This design was run with modified .lib files in place of the original ASAP7 PDK's. Gate delays, capacitances and power were changed (see the excerpt below), so these are not the results of the original ASAP7. The PDK's .lef, .gds and wire RC files are unchanged.

$ cat src/rtl/fitness_eval_pkg.sv
// rtl/fitness_eval_pkg.sv - shared states and width helpers for the fitness evaluator
package fitness_eval_pkg;

    typedef enum logic [2:0] {
        IDLE,
        APPLY,
        SETTLE,
        COMPARE,
        DONE
    } state_e;

    // Wide enough to hold tests*outw, the score of a perfect candidate
    function automatic int fit_width(input int tests, input int outw);
        return $clog2(tests * outw + 1);
    endfunction

    function automatic int idx_width(input int n);
        return (n > 1) ? $clog2(n) : 1;
    endfunction

endpackage

$ cat src/rtl/fitness_evaluator_if.sv
// rtl/fitness_evaluator_if.sv - host and candidate signals of the fitness evaluator (first_fail under EVAL_ERRLOG_EN)
interface fitness_evaluator_if
    import fitness_eval_pkg::*;
#(
    parameter int IN_W       = 3,
    parameter int OUT_W      = 2,
    parameter int TEST_COUNT = 8,
    parameter int POP        = 1
);
    localparam int FIT_W = fit_width(TEST_COUNT, OUT_W);
    localparam int AW    = idx_width(TEST_COUNT);

    logic                    vec_we;
    logic [AW-1:0]           vec_addr;
    logic [IN_W+OUT_W-1:0]   vec_data;
    logic                    start;
    logic [IN_W-1:0]         stim;
    logic [POP*OUT_W-1:0]    resp;
    logic                    busy;
    logic                    done;
    logic [POP*FIT_W-1:0]    fitness;
`ifdef EVAL_ERRLOG_EN
    localparam int FFW = $clog2(TEST_COUNT + 1);
    logic [POP*FFW-1:0]      first_fail;
`endif

`ifdef EVAL_ERRLOG_EN
    modport master (output vec_we, vec_addr, vec_data, start, resp,
                    input  stim, busy, done, fitness, first_fail);
    modport slave  (input  vec_we, vec_addr, vec_data, start, resp,
                    output stim, busy, done, fitness, first_fail);
`else
    modport master (output vec_we, vec_addr, vec_data, start, resp,
                    input  stim, busy, done, fitness);
    modport slave  (input  vec_we, vec_addr, vec_data, start, resp,
                    output stim, busy, done, fitness);
`endif

endinterface

$ cat src/rtl/match_popcount.sv
// rtl/match_popcount.sv - counts bit positions where a candidate output equals the expected value
module match_popcount #(
    parameter int OUT_W = 2
) (
    input  logic [OUT_W-1:0]           resp,
    input  logic [OUT_W-1:0]           expected,
    output logic [$clog2(OUT_W+1)-1:0] count
);
    localparam int CW = $clog2(OUT_W + 1);

    always_comb begin
        count = '0;
        for (int i = 0; i < OUT_W; i++) begin
            count = count + CW'(resp[i] == expected[i]);
        end
    end

endmodule

$ cat src/rtl/fitness_evaluator.sv
// rtl/fitness_evaluator.sv - scores POP candidate circuits against a loadable vector table (first_fail under EVAL_ERRLOG_EN)
module fitness_evaluator
    import fitness_eval_pkg::*;
#(
    parameter int IN_W       = 3,
    parameter int OUT_W      = 2,
    parameter int TEST_COUNT = 8,
    parameter int POP        = 1,
    parameter int SETTLE_CYC = 1,
    parameter int FIT_W      = fit_width(TEST_COUNT, OUT_W)
) (
    input  logic               clk,
    input  logic               rst,
    fitness_evaluator_if.slave bus
);
    localparam int AW = idx_width(TEST_COUNT);
    localparam int SW = (SETTLE_CYC > 1) ? $clog2(SETTLE_CYC) : 1;
    localparam int CW = $clog2(OUT_W + 1);
    localparam int VW = IN_W + OUT_W;

    state_e            state, state_next;
    logic [VW-1:0]     table_q [TEST_COUNT];
    logic [AW-1:0]     idx;
    logic [SW-1:0]     settle_cnt;
    logic [IN_W-1:0]   stim_q;
    logic [FIT_W-1:0]  fit_q [POP];
    logic [CW-1:0]     cnt [POP];
    logic [OUT_W-1:0]  expected;
    logic              idle_like;
    logic              accept_start;
    logic              last_vec;

    assign idle_like    = (state == IDLE) || (state == DONE);
    assign accept_start = bus.start && idle_like;
    assign last_vec     = (idx == AW'(TEST_COUNT - 1));
    assign expected     = table_q[idx][OUT_W-1:0];

    assign bus.stim = stim_q;
    assign bus.busy = (state == APPLY) || (state == SETTLE) || (state == COMPARE);
    assign bus.done = (state == DONE);

    always_ff @(posedge clk) begin
        if (rst) state <= IDLE;
        else     state <= state_next;
    end

    always_comb begin
        state_next = state;
        case (state)
            IDLE:    if (bus.start) state_next = APPLY;
            APPLY:   state_next = (SETTLE_CYC == 0) ? COMPARE : SETTLE;
            SETTLE:  if (settle_cnt == SW'(SETTLE_CYC - 1)) state_next = COMPARE;
            COMPARE: state_next = last_vec ? DONE : APPLY;
            DONE:    state_next = bus.start ? APPLY : IDLE;
            default: state_next = IDLE;
        endcase
    end

    // Table has no reset so a reset between runs keeps the loaded vectors
    always_ff @(posedge clk) begin
        if (bus.vec_we && idle_like && (32'(bus.vec_addr) < TEST_COUNT)) begin
            table_q[bus.vec_addr] <= bus.vec_data;
        end
    end

    always_ff @(posedge clk) begin
        if (rst) begin
            idx        <= '0;
            settle_cnt <= '0;
            stim_q     <= '0;
        end else begin
            case (state)
                APPLY: begin
                    stim_q     <= table_q[idx][VW-1:OUT_W];
                    settle_cnt <= '0;
                end
                SETTLE:  settle_cnt <= settle_cnt + SW'(1);
                COMPARE: if (!last_vec) idx <= idx + AW'(1);
                default: ;
            endcase
            if (accept_start) idx <= '0;
        end
    end

    for (genvar k = 0; k < POP; k++) begin : g_cand
        match_popcount #(.OUT_W(OUT_W)) u_match (
            .resp     (bus.resp[k*OUT_W +: OUT_W]),
            .expected (expected),
            .count    (cnt[k])
        );

        always_ff @(posedge clk) begin
            if (rst || accept_start) fit_q[k] <= '0;
            else if (state == COMPARE) fit_q[k] <= fit_q[k] + FIT_W'(cnt[k]);
        end

        assign bus.fitness[k*FIT_W +: FIT_W] = fit_q[k];

`ifdef EVAL_ERRLOG_EN
        localparam int FFW = $clog2(TEST_COUNT + 1);
        logic [FFW-1:0] ff_q;

        // Only the first mismatching vector is latched; TEST_COUNT means none yet
        always_ff @(posedge clk) begin
            if (rst || accept_start) begin
                ff_q <= FFW'(TEST_COUNT);
            end else if (state == COMPARE && cnt[k] != CW'(OUT_W)
                         && ff_q == FFW'(TEST_COUNT)) begin
                ff_q <= FFW'(idx);
            end
        end

        assign bus.first_fail[k*FFW +: FFW] = ff_q;
`endif
    end

endmodule

$ cat src/flat_wrapper.sv
// flat-port wrapper written by rule: the top's interface ports become plain ports
module fitness_evaluator_flat import fitness_eval_pkg::*;
#(
    parameter int IN_W       = 3,
    parameter int OUT_W      = 2,
    parameter int TEST_COUNT = 8,
    parameter int POP        = 1,
    parameter int SETTLE_CYC = 1,
    parameter int FIT_W      = fit_width(TEST_COUNT, OUT_W)
)
  (clk, rst, bus_vec_we, bus_vec_addr, bus_vec_data, bus_start, bus_resp, bus_stim, bus_busy, bus_done, bus_fitness);
  fitness_evaluator_if #(.IN_W(IN_W), .OUT_W(OUT_W), .TEST_COUNT(TEST_COUNT), .POP(POP)) bus_i ();
  input  logic clk;
  input  logic rst;
  input wire logic [$bits(bus_i.vec_we)-1:0] bus_vec_we;
  input wire logic [$bits(bus_i.vec_addr)-1:0] bus_vec_addr;
  input wire logic [$bits(bus_i.vec_data)-1:0] bus_vec_data;
  input wire logic [$bits(bus_i.start)-1:0] bus_start;
  input wire logic [$bits(bus_i.resp)-1:0] bus_resp;
  output wire logic [$bits(bus_i.stim)-1:0] bus_stim;
  output wire logic [$bits(bus_i.busy)-1:0] bus_busy;
  output wire logic [$bits(bus_i.done)-1:0] bus_done;
  output wire logic [$bits(bus_i.fitness)-1:0] bus_fitness;
  assign bus_i.vec_we = bus_vec_we;
  assign bus_i.vec_addr = bus_vec_addr;
  assign bus_i.vec_data = bus_vec_data;
  assign bus_i.start = bus_start;
  assign bus_i.resp = bus_resp;
  assign bus_stim = bus_i.stim;
  assign bus_busy = bus_i.busy;
  assign bus_done = bus_i.done;
  assign bus_fitness = bus_i.fitness;
  fitness_evaluator #(.IN_W(IN_W), .OUT_W(OUT_W), .TEST_COUNT(TEST_COUNT), .POP(POP), .SETTLE_CYC(SETTLE_CYC), .FIT_W(FIT_W)) u_core (.clk(clk), .rst(rst), .bus(bus_i));
endmodule
$ cat config.mk
export PLATFORM = asap7
export DESIGN_NAME = fitness_evaluator_flat
export DESIGN_NICKNAME = d
export VERILOG_FILES = /design/src/rtl/fitness_eval_pkg.sv /design/src/rtl/fitness_evaluator_if.sv /design/src/rtl/match_popcount.sv /design/src/rtl/fitness_evaluator.sv /design/src/flat_wrapper.sv
export SDC_FILE = /design/constraint.sdc
export NUM_CORES = 1
export LEC_CHECK = 0
export ABC_AREA = 1
export BC_NLDM_LIB_FILES = /design/modified/asap7sc7p5t_AO_RVT_FF_nldm_211120.lib /design/modified/asap7sc7p5t_INVBUF_RVT_FF_nldm_220122.lib /design/modified/asap7sc7p5t_OA_RVT_FF_nldm_211120.lib /design/modified/asap7sc7p5t_SIMPLE_RVT_FF_nldm_211120.lib /design/modified/asap7sc7p5t_SEQ_RVT_FF_nldm_220123.lib
export BUFFER_PORTS_ARGS = -buffer_cell BUFx2_ASAP7_75t_R
export CAP_MARGIN = 20
export CORE_ASPECT_RATIO = 0.9
export CORE_MARGIN = 0.5
export CORE_UTILIZATION = 62
export CORNER = BC
export DETAILED_ROUTE_END_ITERATION = 8
export GPL_TIMING_DRIVEN = 0
export PLACE_DENSITY_LB_ADDON = 0.1
export SKIP_CTS_REPAIR_TIMING = 1
export SYNTH_ARGS = -nofsm -noshare
export SYNTH_HDL_FRONTEND = slang
export SYNTH_SLANG_ARGS = --single-unit
export TNS_END_PERCENT = 30
$ cat constraint.sdc
# times in ps, capacitances in fF
create_clock -name clk -period 460 [get_ports clk]
set_input_delay 92 -clock clk [delete_from_list [all_inputs] [get_ports clk]]
set_output_delay 92 -clock clk [all_outputs]
set_load 0.5 [all_outputs]
$ cat asap7_excerpts/config.mk
# Excerpt of asap7/config.mk
# The design's config.mk overrides what is set with ?=.
export DONT_USE_CELLS          = *x1p*_ASAP7* *xp*_ASAP7*
export DONT_USE_CELLS          += SDF* ICG*
export IO_PLACER_H             ?= M4
export IO_PLACER_V             ?= M5
export MIN_ROUTING_LAYER       ?= M2
export MIN_CLK_ROUTING_LAYER   ?= M4
export MAX_ROUTING_LAYER       ?= M7
$ cat asap7_excerpts/tech.lef
# Excerpt of asap7/lef/asap7_tech_1x_201209.lef
LAYER M2
  TYPE ROUTING ;
  DIRECTION HORIZONTAL ;
  WIDTH 0.018 ;
  PITCH 0.045 0.036 ;
END M2
LAYER M3
  TYPE ROUTING ;
  DIRECTION VERTICAL ;
  PITCH 0.036 ;
  WIDTH 0.018 ;
END M3
LAYER M4
  TYPE ROUTING ;
  DIRECTION HORIZONTAL ;
  PITCH 0.048 ;
  WIDTH 0.024 ;
END M4
LAYER M5
  TYPE ROUTING ;
  DIRECTION VERTICAL ;
  PITCH 0.048 ;
  WIDTH 0.024 ;
END M5
LAYER M6
  TYPE ROUTING ;
  DIRECTION HORIZONTAL ;
  PITCH 0.064 ;
  WIDTH 0.032 ;
END M6
LAYER M7
  TYPE ROUTING ;
  DIRECTION VERTICAL ;
  PITCH 0.064 ;
  WIDTH 0.032 ;
  TYPE ROUTING ;
  DIRECTION VERTICAL ;
END M7
# Excerpt of asap7/lef/asap7sc7p5t_28_R_1x_220121a.lef
SITE asap7sc7p5t
  CLASS CORE ;
  SIZE 0.054 BY 0.270 ;
END asap7sc7p5t
$ cat asap7_excerpts/setRC.tcl
# Excerpt of asap7/setRC.tcl
# Resistance in kohm and capacitance in fF, per um of wire. Final timing uses extracted values instead.
set_layer_rc -layer M2 -resistance 4.62311E-02 -capacitance 1.84542E-01
set_layer_rc -layer M3 -resistance 3.63251E-02 -capacitance 1.53955E-01
set_layer_rc -layer M4 -resistance 2.03083E-02 -capacitance 1.89434E-01
set_layer_rc -layer M5 -resistance 1.93005E-02 -capacitance 1.71593E-01
set_layer_rc -layer M6 -resistance 1.18619E-02 -capacitance 1.76146E-01
set_layer_rc -layer M7 -resistance 1.25311E-02 -capacitance 1.47030E-01
set_wire_rc -signal -resistance 3.23151E-02 -capacitance 1.73323E-01
set_wire_rc -clock -resistance 5.13971E-02 -capacitance 1.44549E-01
$ cat asap7_excerpts/modified/cells.lib
/* modified .lib (not the original values) */
/* An excerpt, not the whole library; the values are the modified ones that the flow read. Cells:
   for some kinds of gate, the type with the most total area after synthesis (run 1). Some cells of
   the worst setup path after synthesis (run 1) are included. Delay tables are given for some arcs
   of that path, cut to the rows and columns near its slews and loads. Of an arc's conditions, only
   those that set its delay on the path are kept. Further tables are examples, with their first few
   index points only. All files have the units and conditions of the first. Everything else is left
   out. */
/* /design/modified/asap7sc7p5t_AO_RVT_FF_nldm_211120.lib (modified) */
library (asap7sc7p5t_AO_RVT_FF_nldm_211120) {
  delay_model : table_lookup;
  capacitive_load_unit (1,ff);
  leakage_power_unit : "1pW";
  time_unit : "1ps";
  voltage_unit : "1V";
  input_threshold_pct_fall : 50;
  input_threshold_pct_rise : 50;
  nom_voltage : 0.77;
  output_threshold_pct_fall : 50;
  output_threshold_pct_rise : 50;
  slew_lower_threshold_pct_fall : 10;
  slew_lower_threshold_pct_rise : 10;
  slew_upper_threshold_pct_fall : 90;
  slew_upper_threshold_pct_rise : 90;
  lu_table_template (delay_template_7x7_x1) {
    variable_1 : input_net_transition;
    variable_2 : total_output_net_capacitance;
  }
  power_lut_template (power_template_7x7_x1) {
    variable_1 : input_transition_time;
    variable_2 : total_output_net_capacitance;
  }
  cell (AOI21x1_ASAP7_75t_R) {
    area : 0.11664;
    leakage_power () {
      value : 86.4481;
    }
    pin (Y) {
      direction : output;
      function : "(!A1 * !B) + (!A2 * !B)";
      timing () {
        related_pin : "A2";
        timing_sense : negative_unate;
        timing_type : combinational;
        cell_rise (delay_template_7x7_x1) {
          index_1 ("10, 20, 40");
          index_2 ("0.36, 0.72, 1.44, 2.88");
          values ( \
            "5.74651, 6.49384, 7.89047, 10.627", \
            "6.95225, 7.83253, 9.44617, 12.4045", \
            "8.69752, 9.75831, 11.7132, 15.1556" \
          );
        }
      }
      internal_power () {
        related_pin : "B";
        when : "(!A1 * !A2)";
        rise_power (power_template_7x7_x1) {
          index_1 ("5, 10");
          index_2 ("0.36, 0.72, 1.44");
          values ( \
            "0.393008, 0.398794, 0.404808", \
            "0.386394, 0.389604, 0.395267" \
          );
        }
      }
    }
    pin (A1) {
      direction : input;
      capacitance : 1.1902;
    }
    pin (A2) {
      direction : input;
      capacitance : 1.04618;
    }
    pin (B) {
      direction : input;
      capacitance : 1.19196;
    }
  }
}
/* /design/modified/asap7sc7p5t_INVBUF_RVT_FF_nldm_220122.lib (modified) */
library (asap7sc7p5t_INVBUF_RVT_FF_nldm_211120) {
  lu_table_template (delay_template_7x7_x1) {
    variable_1 : input_net_transition;
    variable_2 : total_output_net_capacitance;
  }
  cell (BUFx4f_ASAP7_75t_R) {
    area : 0.11664;
    pin (Y) {
      direction : output;
      function : "A";
      timing () {
        related_pin : "A";
        timing_sense : positive_unate;
        timing_type : combinational;
        cell_fall (delay_template_7x7_x1) {
          index_1 ("10, 20, 40");
          index_2 ("5.76, 11.52");
          values ( \
            "20.5383, 25.1724", \
            "24.2487, 28.9013", \
            "30.042, 34.8337" \
          );
        }
      }
    }
    pin (A) {
      direction : input;
      capacitance : 1.19895;
    }
  }
  cell (BUFx6f_ASAP7_75t_R) {
    area : 0.1458;
    leakage_power () {
      value : 362.693;
    }
    pin (Y) {
      direction : output;
      function : "A";
    }
    pin (A) {
      direction : input;
      capacitance : 1.46648;
    }
  }
  cell (INVx1_ASAP7_75t_R) {
    area : 0.04374;
    leakage_power () {
      value : 63.2754;
    }
    pin (Y) {
      direction : output;
      function : "!A";
    }
    pin (A) {
      direction : input;
      capacitance : 0.724739;
    }
  }
  cell (INVx3_ASAP7_75t_R) {
    area : 0.0729;
    pin (Y) {
      direction : output;
      function : "!A";
      timing () {
        related_pin : "A";
        timing_sense : negative_unate;
        timing_type : combinational;
        cell_fall (delay_template_7x7_x1) {
          index_1 ("5, 10, 20");
          index_2 ("2.88, 5.76, 11.52");
          values ( \
            "4.84794, 6.96815, 11.1869", \
            "6.08514, 8.459, 12.6289", \
            "7.74281, 10.8752, 15.7095" \
          );
        }
      }
    }
    pin (A) {
      direction : input;
      capacitance : 2.07702;
    }
  }
}
/* /design/modified/asap7sc7p5t_OA_RVT_FF_nldm_211120.lib (modified) */
library (asap7sc7p5t_OA_RVT_FF_nldm_211120) {
  lu_table_template (delay_template_7x7_x1) {
    variable_1 : input_net_transition;
    variable_2 : total_output_net_capacitance;
  }
  cell (OAI21x1_ASAP7_75t_R) {
    area : 0.11664;
    leakage_power () {
      value : 203.296;
    }
    pin (Y) {
      direction : output;
      function : "(!A1 * !A2) + (!B)";
      timing () {
        related_pin : "B";
        timing_sense : negative_unate;
        timing_type : combinational;
        when : "(!A1 * A2)";
        cell_fall (delay_template_7x7_x1) {
          index_1 ("5, 10, 20, 40");
          index_2 ("0.72, 1.44");
          values ( \
            "5.64523, 6.99418", \
            "6.85002, 8.24318", \
            "8.50955, 10.3302", \
            "10.6526, 13.0295" \
          );
        }
      }
    }
    pin (A1) {
      direction : input;
      capacitance : 1.22682;
    }
    pin (A2) {
      direction : input;
      capacitance : 1.06813;
    }
    pin (B) {
      direction : input;
      capacitance : 1.3651;
    }
  }
}
/* /design/modified/asap7sc7p5t_SIMPLE_RVT_FF_nldm_211120.lib (modified) */
library (asap7sc7p5t_SIMPLE_RVT_FF_nldm_250407) {
  lu_table_template (delay_template_7x7) {
    variable_1 : input_net_transition;
    variable_2 : total_output_net_capacitance;
  }
  power_lut_template (power_template_7x7) {
    variable_1 : input_transition_time;
    variable_2 : total_output_net_capacitance;
  }
  cell (AND2x2_ASAP7_75t_R) {
    area : 0.08748;
    cell_leakage_power : 193.746;
    leakage_power () {
      value : 193.746;
    }
    pin (Y) {
      direction : output;
      function : "(A * B)";
      timing () {
        related_pin : "A";
        timing_sense : positive_unate;
        timing_type : combinational;
        cell_rise (delay_template_7x7) {
          index_1 ("5, 10");
          index_2 ("1.44, 2.88, 5.76");
          values ( \
            "15.5394, 18.2002, 22.7901", \
            "16.5766, 19.2349, 23.8187" \
          );
        }
      }
    }
    pin (A) {
      direction : input;
      capacitance : 0.599459;
    }
    pin (B) {
      direction : input;
      capacitance : 0.611632;
    }
  }
  cell (FAx1_ASAP7_75t_R) {
    area : 0.20412;
    cell_leakage_power : 219.599;
    leakage_power () {
      value : 219.599;
    }
    pin (CON) {
      direction : output;
      function : "(!A * !B) + (!A * !CI) + (!B * !CI)";
      timing () {
        related_pin : "B";
        timing_sense : negative_unate;
        timing_type : combinational;
        when : "(A * !CI)";
        cell_fall (delay_template_7x7) {
          index_1 ("5, 10, 20");
          index_2 ("1.44, 2.88");
          values ( \
            "18.705, 25.9393", \
            "20.4505, 27.7249", \
            "24.0459, 31.3854" \
          );
        }
      }
    }
    pin (SN) {
      direction : output;
      function : "(A * B * !CI) + (A * !B * CI) + (!A * B * CI) + (!A * !B * !CI)";
    }
    pin (A) {
      direction : input;
      capacitance : 1.87982;
    }
    pin (B) {
      direction : input;
      capacitance : 2.06262;
    }
    pin (CI) {
      direction : input;
      capacitance : 1.51919;
    }
  }
  cell (NAND2x1_ASAP7_75t_R) {
    area : 0.08748;
    cell_leakage_power : 124.869;
    leakage_power () {
      value : 124.869;
    }
    pin (Y) {
      direction : output;
      function : "(!A) + (!B)";
      timing () {
        related_pin : "A";
        timing_sense : negative_unate;
        timing_type : combinational;
        cell_rise (delay_template_7x7) {
          index_1 ("5, 10");
          index_2 ("0.72, 1.44");
          values ( \
            "8.14269, 10.2451", \
            "9.86368, 11.9786" \
          );
        }
      }
    }
    pin (A) {
      direction : input;
      capacitance : 1.23004;
    }
    pin (B) {
      direction : input;
      capacitance : 1.23183;
    }
  }
  cell (NOR2x1_ASAP7_75t_R) {
    area : 0.08748;
    cell_leakage_power : 51.8364;
    leakage_power () {
      value : 51.8364;
    }
    pin (Y) {
      direction : output;
      function : "(!A * !B)";
      timing () {
        related_pin : "B";
        timing_sense : negative_unate;
        timing_type : combinational;
        cell_rise (delay_template_7x7) {
          index_1 ("5, 10");
          index_2 ("0.72, 1.44, 2.88");
          values ( \
            "4.36032, 5.79283, 8.55567", \
            "5.36605, 6.88397, 9.66936" \
          );
        }
      }
      internal_power () {
        related_pin : "B";
        rise_power (power_template_7x7) {
          index_1 ("5, 10");
          index_2 ("0.72, 1.44");
          values ( \
            "0.75761, 0.775119", \
            "0.738144, 0.752664" \
          );
        }
      }
    }
    pin (A) {
      direction : input;
      capacitance : 1.28554;
    }
    pin (B) {
      direction : input;
      capacitance : 1.30294;
    }
  }
  cell (OR4x1_ASAP7_75t_R) {
    area : 0.10206;
    cell_leakage_power : 112.679;
    leakage_power () {
      value : 112.679;
    }
    pin (Y) {
      direction : output;
      function : "(A) + (B) + (C) + (D)";
      timing () {
        related_pin : "D";
        timing_sense : positive_unate;
        timing_type : combinational;
        cell_fall (delay_template_7x7) {
          index_1 ("40, 80");
          index_2 ("0.72, 1.44, 2.88");
          values ( \
            "20.8071, 22.8389, 26.13", \
            "23.1574, 25.2432, 28.6164" \
          );
        }
      }
    }
    pin (A) {
      direction : input;
      capacitance : 0.696346;
    }
    pin (B) {
      direction : input;
      capacitance : 0.650464;
    }
    pin (C) {
      direction : input;
      capacitance : 0.649074;
    }
    pin (D) {
      direction : input;
      capacitance : 0.66827;
    }
  }
  cell (XOR2x2_ASAP7_75t_R) {
    area : 0.16038;
    cell_leakage_power : 345.407;
    leakage_power () {
      value : 345.407;
    }
    pin (Y) {
      direction : output;
      function : "(A * !B) + (!A * B)";
      timing () {
        related_pin : "A";
        timing_sense : non_unate;
        timing_type : combinational;
        cell_rise (delay_template_7x7) {
          index_1 ("10, 20");
          index_2 ("1.44, 2.88");
          values ( \
            "16.974, 18.7631", \
            "18.7372, 20.5278" \
          );
        }
      }
    }
    pin (A) {
      direction : input;
      capacitance : 0.936076;
    }
    pin (B) {
      direction : input;
      capacitance : 1.01684;
    }
  }
}
/* /design/modified/asap7sc7p5t_SEQ_RVT_FF_nldm_220123.lib (modified) */
library (asap7sc7p5t_SEQ_RVT_FF_nldm_220123) {
  lu_table_template (delay_template_7x7) {
    variable_1 : input_net_transition;
    variable_2 : total_output_net_capacitance;
  }
  power_lut_template (passive_power_template_7x1) {
    variable_1 : input_transition_time;
  }
  cell (DFFHQNx1_ASAP7_75t_R) {
    area : 0.2916;
    leakage_power () {
      value : 156.726;
    }
    pin (QN) {
      direction : output;
      function : "IQN";
      timing () {
        related_pin : "CLK";
        timing_sense : non_unate;
        timing_type : rising_edge;
        cell_rise (delay_template_7x7) {
          index_1 ("5, 10");
          index_2 ("1.44, 2.88");
          values ( \
            "28.1855, 32.325", \
            "29.3507, 33.4949" \
          );
        }
      }
    }
    pin (CLK) {
      direction : input;
      capacitance : 0.615972;
      internal_power () {
        when : "(!D * !QN)";
        fall_power (passive_power_template_7x1) {
          index_1 ("5, 10, 20");
          values ( \
            "0.992716, 0.984703, 0.977571" \
          );
        }
      }
    }
    pin (D) {
      direction : input;
      capacitance : 0.733193;
    }
    ff (IQN,IQNN) {
      clocked_on : "CLK";
      next_state : "!D";
    }
  }
}
# results with the modified .lib
======== Cells and area after synthesis (run 1), for the excerpt's cell types ========
cells by type
  cell type                      number  total area (sq um)
  DFFHQNx1                       58      16.913
  AOI21x1                        91      10.614
  NOR2x1                         39      3.412
  INVx1                          71      3.106
  OAI21x1                        10      1.166
  NAND2x1                        13      1.137
  BUFx6f                         5       0.729
  XOR2x2                         3       0.481
  AND2x2                         5       0.437
  FAx1                           1       0.204
  OR4x1                          2       0.204
  INVx3                          2       0.146
  BUFx4f                         1       0.117
  types not in the excerpt (14)  52      5.395
  total                          353     44.061

======== Cell delays on the worst setup path before layout (run 1) ========
OpenSTA, ideal clock, no wires.
start of the path
  path kind ............................... reg-to-reg
  launch clock arrival .................... 0.0 ps
arcs
  cell type  arc        edge in and out  input slew (ps)  load capacitance (fF)  arc delay (ps)
  DFFHQNx1   CLK to QN  rise to rise     0.0              1.47                   27.1
  BUFx6f     A to Y     rise to rise     13.3             8.30                   20.4
  INVx3      A to Y     rise to fall     14.5             7.48                   10.9
  BUFx4f     A to Y     fall to fall     14.5             9.43                   25.2
  AOI21x1    A2 to Y    fall to rise     18.6             1.36                   9.1
  OAI21x1    B to Y     rise to fall     12.7             1.13                   8.2
  AOI22x1    A1 to Y    fall to rise     10.4             0.86                   8.1
  XOR2x2     A to Y     rise to rise     10.2             2.06                   17.8
  FAx1       B to CON   rise to fall     7.4              2.63                   25.5
  OR4x1      D to Y     fall to fall     42.4             1.30                   22.6
  NOR2x1     B to Y     fall to rise     9.2              2.40                   8.6
  XOR2x2     A to Y     rise to fall     14.1             1.30                   14.5
  NOR2x1     B to Y     fall to rise     5.6              0.73                   4.5
at the end point
  arrival ................................. 202.4 ps
  required time ........................... 448.4 ps
  setup slack ............................. 246.1 ps

# results with the modified .lib
==> summary.txt, run 1 <==
Logic synthesis
  • Mapped Area: 44.1 sq um
  • Yosys top cell by area: DFFHQNx1
  • Ys Warns: 1
  • Flops & latches, synth: a little under 60
  • Unique masters post-synth: 27
  • Syn nets: between 300 and 400
  • Syn_area_per_cell: 0.125 sq um
  • Synth top area share: 0.384
  • Post-synthesis sequential area ratio: 0.384
  • Async SR Flop Fraction: 0
  • Synth cell count leaders: AOI21x1 (91), INVx1 (71), DFFHQNx1 (58)
  • Synth top area cells: DFFHQNx1 (38%), AOI21x1 (24%), NOR2x1 (7.7%)
  • Top_reg_cell synth: DFFHQNx1
  • Post-Syn Instances: 353
  • Most common cell in the synthesized netlist: AOI21x1

Clock network
  • Worst-case clock buffer depth: 2
  • Clk sinks: 58
  • Clock Tree Root: BUFx2
  • CTS tree: built
  • Num CTS Buffers: 9
  • Worst-Skew Late Latency: 59 ps
  • Clk slew on worst S/H paths: between 20 and 30 ps
  • H-tree depth: 3

Setup path
  • Critical path startpoint category: flip-flop
  • Critical path origin: u_core.state[2]
  • Crit Reg-Reg Endpoint: u_core.fit_q[0][4]
  • Max FO, Critical Path: 5
  • Worst Path Class, Setup: reg -> out
  • R2R depth: 12
  • R2R Setup Slk: between 200 and 250 ps
  • CP Data Required Time: around 370 ps
  • Critical path arrival: 160 ps
  • Worst setup EP type: output port

Timing
  • Setup TNS Final: 0 ps
  • Slew Limit Fails: 0
  • Peak Freq: a little under 4 GHz
  • Clock Skews: just under 5 ps
  • RSZ-0062 raised after global routing: no
  • Final worst path period share: 0.548
  • Final number of hold-violating endpoints: 0
  • Setup violators final: 0
  • Final worst slack: 208 ps
  • Final min period: ~250 ps
  • Max-slew headroom: 0.761
  • Worst-Margin Slew: between 70 and 80 ps

Final layout
  • Nets@finish: 402
  • Area grow syn2layout: 10.3%
  • Final cell utilization of the core: 0.705
  • Layout cell share with drive strength beyond 1: 0.205
  • N_diodes: 0
  • Fillers: 399

Global route
  • First-pass GRT wire length: 1.21 mm
  • GRT Residual Overflow: 0
  • Number of global-route vias before repair: between 2,000 and 3,000
  • Largest net degree at the start of global routing: 11
  • Total GRT Usage: 0.111

Placed design
  • Input/output buffers: 23
  • HPWL after detailed placement: 564 um
  • Pre-CTS setup slack: 232 ps
  • RePlAce Congestion: 0.522

Detailed routing
  • DRT iter0 DRCs: 37
  • Number of vias per cell: 6.51
  • DRT antenna net count: 0
  • Pre-antenna DRT Iters: 3
  • WL per Instance: 1.63 um
  • Drt drc: 0
  • Drt total wl: 732 um
  • Vias: a little under 3,000

Floorplan
  • Die Wd: 9.89 um
  • Core area: 68.9 sq um
  • Die height: ~9 um
  • FP Rows: 29
  • Initial Util: 0.639
  • IO Count: 24
  • DIE AREA: ~90 sq um

Run
  • Max cap viols: 0

Pwr
  • Static Leak: roughly 36 nW
  • Max VDD drop: around 3.6 mV
  • Pwr dens: 16,200 nW/um^2

Worst hold path
  • Min-Delay Startpoint: u_core.idx[2]
  • Min-Delay Path Class: reg -> reg
  • Hold Path Depth: 1

Status
  • Outcome: completed
[final cells by class]
type	instances	area, sq um	area share
multi-input combinational	208	22.4	0.462
sequential	58	16.9	0.348
inverter	76	3.43	0.0705
tap	58	1.69	0.0348
timing repair buffer	23	1.68	0.0345
buffer	11	1.28	0.0264
clock buffer	12	0.962	0.0198
clock inverter	3	0.219	0.00450
[registers in the layout, summed over array words and instances, names as in the netlist, named ones only]
name and cells:
u_core.table_q 40, u_core.state 3, u_core.idx 3, u_core.fit_q 5
u_core.settle_cnt 1, u_core.bus.stim 3
[layout by cell type (no fill, tap or decap), drive strengths merged]
master / n
AOI21: 91
INV: 79
DFFHQN: 58
BUF: 46
NOR2: 43
AO21: 16
NAND2: 15
OAI21: 10
OA21: 10
AND2: 5
XOR2: 3
NOR3: 3
OR4: 2
OA211: 2
AND3: 2
AOI22: 1
OR3: 1
OAI22: 1
AND4: 1
OR5: 1
FA: 1
[layer usage]
layer  wire length [um]  vias up  track usage
M5                   17        0       0.0300
M7                    0        -            0
M3                  340      123        0.209
M6                    0        0            0
M2                  302     1585        0.274
M1                    -     1190            -
M4                   71       25       0.0280
[worst max-delay path, stage by stage (launching register included)]
cell	delay [ps]
DFFHQNx1	45
INVx1	18
AO21x1	16
INVx1	7
BUFx2	16
[worst max path at each step]
stage	endpoint	slack (ps)	cells after the start
after floorplan	u_core.fit_q[0][4]	246	12
after global placement	u_core.fit_q[0][4]	232	12
after detailed placement	u_core.fit_q[0][4]	232	12
after CTS	bus_busy	207	4
after global routing	bus_busy	199	4
final	bus_busy	208	4
[metrics by stage]
stage	std cells	area (sq um)	power [mW]	hold WS, ps
after CTS	449	48.6	0.789	26.2
after global routing	449	48.6	0.809	28.0
after global placement	434	47.4	0.664	27.8
final	449	48.6	0.788	25.9
after floorplan	353	44.1	0.641	27.3
after detailed placement	434	47.4	0.668	28.2
[power breakdown]
| group | leakage, nW | switching, mW | internal, mW |
|---|---|---|---|
| clock network | 1.13 | 0.0791 | 0.0525 |
| logic | 25.5 | 0.136 | 0.104 |
| registers | 9.22 | 0.0288 | 0.387 |
[logic make-up (layout without fill, tap and decap cells)]
family,Yosys count,count (layout),synth area share
fa+ha+maj,1,1,0.00463
simple gates,73,73,0.159
xor+xnor,3,3,0.0109
flops,58,58,0.384
buf+inv,87,125,0.107
compound gates,131,131,0.334
Power figures use the tool's default switching activity.
==> run 2, diff against run 1 <==
--- a/config.mk
+++ b/config.mk
@@ -11,7 +11,7 @@
 export CAP_MARGIN = 20
 export CORE_ASPECT_RATIO = 0.9
 export CORE_MARGIN = 0.5
-export CORE_UTILIZATION = 62
+export CORE_UTILIZATION = 54
 export CORNER = BC
 export DETAILED_ROUTE_END_ITERATION = 8
 export GPL_TIMING_DRIVEN = 0
==> constraint.sdc (replaced) <==
# times in ps, capacitances in fF
create_clock -name clk -period 200 [get_ports clk]
set_input_delay 40 -clock clk [delete_from_list [all_inputs] [get_ports clk]]
set_output_delay 40 -clock clk [all_outputs]
set_load 0.5 [all_outputs]
# results with the modified .lib
==> run 2 against run 1 <==
Against the previous run: the run now ends with negative setup slack unresolved; clock skew shrank 0.33 ps; clock power increased by 130%; via count shrank 1.6%; critical path depth grew 7; core utilization fell by 7.1 points; total power is 130% higher; sequential power is 130% higher.
==> summary.txt, run 2 (synthesized netlist as in run 1, its figures left out) <==
Final layout
  • Nets@finish: 412
  • Max FFs per register: 40
  • Area grow syn2layout: 13.9%
  • N_diodes: 0
  • Final non-filler cell total: between 400 and 500
  • Most flops, register: u_core.table_q
  • Most frequent cells in the layout: AOI21x1 (91), INVx1 (70), DFFHQNx1 (57), NOR2x1 (39), BUFx2 (35)
  • Leading cell type in the layout, fill and taps excluded: AOI21x1
  • Largest regs: u_core.table_q (40), u_core.fit_q (5)
  • Layout cell share with drive strength beyond 1: 0.231

Timing
  • Clock Skews: 4.54 ps
  • Final number of hold-violating endpoints: 0
  • Final min period: 217 ps
  • Peak Freq: 4.61 GHz
  • Final worst path period share: 1.09
  • Max-slew headroom: 0.764
  • Worst-Margin Slew: ~75 ps
  • Final worst slack: -17.1 ps
  • RSZ-0062 raised after global routing: yes
  • Setup violators final: 5
  • Slew Limit Fails: 0

Clock network
  • Clock Tree Root: BUFx2
  • Num CTS Buffers: 9
  • Worst-case clock buffer depth: 2
  • Clk sinks: 58
  • H-tree depth: 3
  • Worst-Skew Late Latency: just under 60 ps
  • CTS tree: built
  • Clk slew on worst S/H paths: approximately 30 ps

Floorplan
  • Die Wd: between 10 and 15 um
  • IO Count: 24
  • FP Rows: 31
  • Initial Util: 0.557
  • Core area: 79.1 sq um
  • DIE AREA: 101 sq um
  • Die height: between 9 and 10 um

Setup path
  • Worst Path Class, Setup: reg -> reg
  • CP Data Required Time: 250 ps
  • Slowest stage cell on the critical path: FAx1
  • Worst-path cell chain: BUFx6f -> INVx6 -> BUFx4 -> OAI21x1 -> AOI22x1 -> XOR2x2 -> FAx1 -> INVx1 -> AND3x1 -> AO21x1 -> AOI21x1
  • Worst setup EP type: flip-flop
  • Max FO, Critical Path: 7
  • Critical path startpoint category: flip-flop
  • Critical path arrival: 267 ps
  • Largest stage delay, worst path: around 34 ps

Placed design
  • HPWL after detailed placement: between 500 and 600 um
  • Pre-CTS setup slack: -19.0 ps
  • Input/output buffers: 23
  • RePlAce Congestion: 0.537
  • Dpl cells: 438

Global route
  • Largest net degree at the start of global routing: 11
  • Number of global-route vias before repair: 2,556
  • First-pass GRT wire length: 1.17 mm
  • Total GRT Usage: 0.0958
  • GRT Residual Overflow: 0

Worst hold path
  • Min-Delay Path Class: in -> reg

Pwr
  • Static Leak: 39.0 nW
  • Max VDD drop: 10.5 mV
  • Pwr dens: 36,300 nW/um^2

Detailed routing
  • DRT antenna net count: 0
  • Pre-antenna DRT Iters: 3
  • Vias: 2,875
  • WL per Instance: 1.63 um
  • Drt total wl: 754 um
  • Wire length on M3: 348 um
  • Drt drc: 0
  • Wl on M2: 341 um
  • Number of vias per cell: a little over 6
  • DRT iter0 DRCs: 53
  • M4 WL: 47 um
  • Top Metal Used: M5

Status
  • Failing checks: negative setup slack
  • Outcome: finished, violations left

Run
  • Max cap viols: 0
==> run 2: metrics by stage <==
step                       util  instance area, sq um  setup TNS [ps]  power, mW  hold WS, ps
after floorplan               -                  44.4           -6.95       1.48         27.3
after global placement    0.605                  47.9           -59.2       1.53         27.9
after detailed placement  0.605                  47.9           -66.4       1.54         28.6
after CTS                 0.620                  49.1           -70.6       1.82        -4.36
after global routing      0.634                  50.2           -89.4       1.87         9.60
final                     0.634                  50.2           -58.7       1.82         11.2
==> run 2: worst max-delay path: cells and delay by family, from the launching register on <==
kind	cells	cell delay (ps)
compound gates	4	36
xor+xnor	1	15
fa+ha+maj	1	34
buf+inv	4	70
flops	1	33
simple gates	1	18
==> run 2: metal layers <==
metal	up-vias	GRT usage
M7	-	0
M3	112	0.180
M1	1211	-
M4	25	0.0324
M6	0	0
M5	0	0.0190
M2	1527	0.235
==> run 2: final timing paths <==
path,start,end,slack [ps],depth (start not counted)
max,flip-flop,u_core.fit_q[0][2],-17,11
min,rst,u_core.bus.stim[0],11,3
max reg2reg,flip-flop,u_core.fit_q[0][2],-17,11
min reg2reg,u_core.idx[2],u_core.idx[1],29,1
==> run 2: power by group <==
part / total [mW] / internal [mW] / switching [mW] / leakage [nW]
sequential: 0.957 / 0.890 / 0.0664 / 9.27
clock: 0.304 / 0.122 / 0.182 / 1.13
combinational: 0.563 / 0.249 / 0.314 / 28.6
total: 1.82 / 1.26 / 0.563 / 39.0
==> run 2: area by class of cell <==
cell class                 count  area (sq um)
buffer                        11          1.69
clock buffer                  13         0.991
clock inverter                 3         0.219
fill                         461          28.9
inverter                      76          3.48
multi-input combinational    208          22.4
sequential                    58          16.9
tap                           62          1.81
timing repair buffer          33          2.62
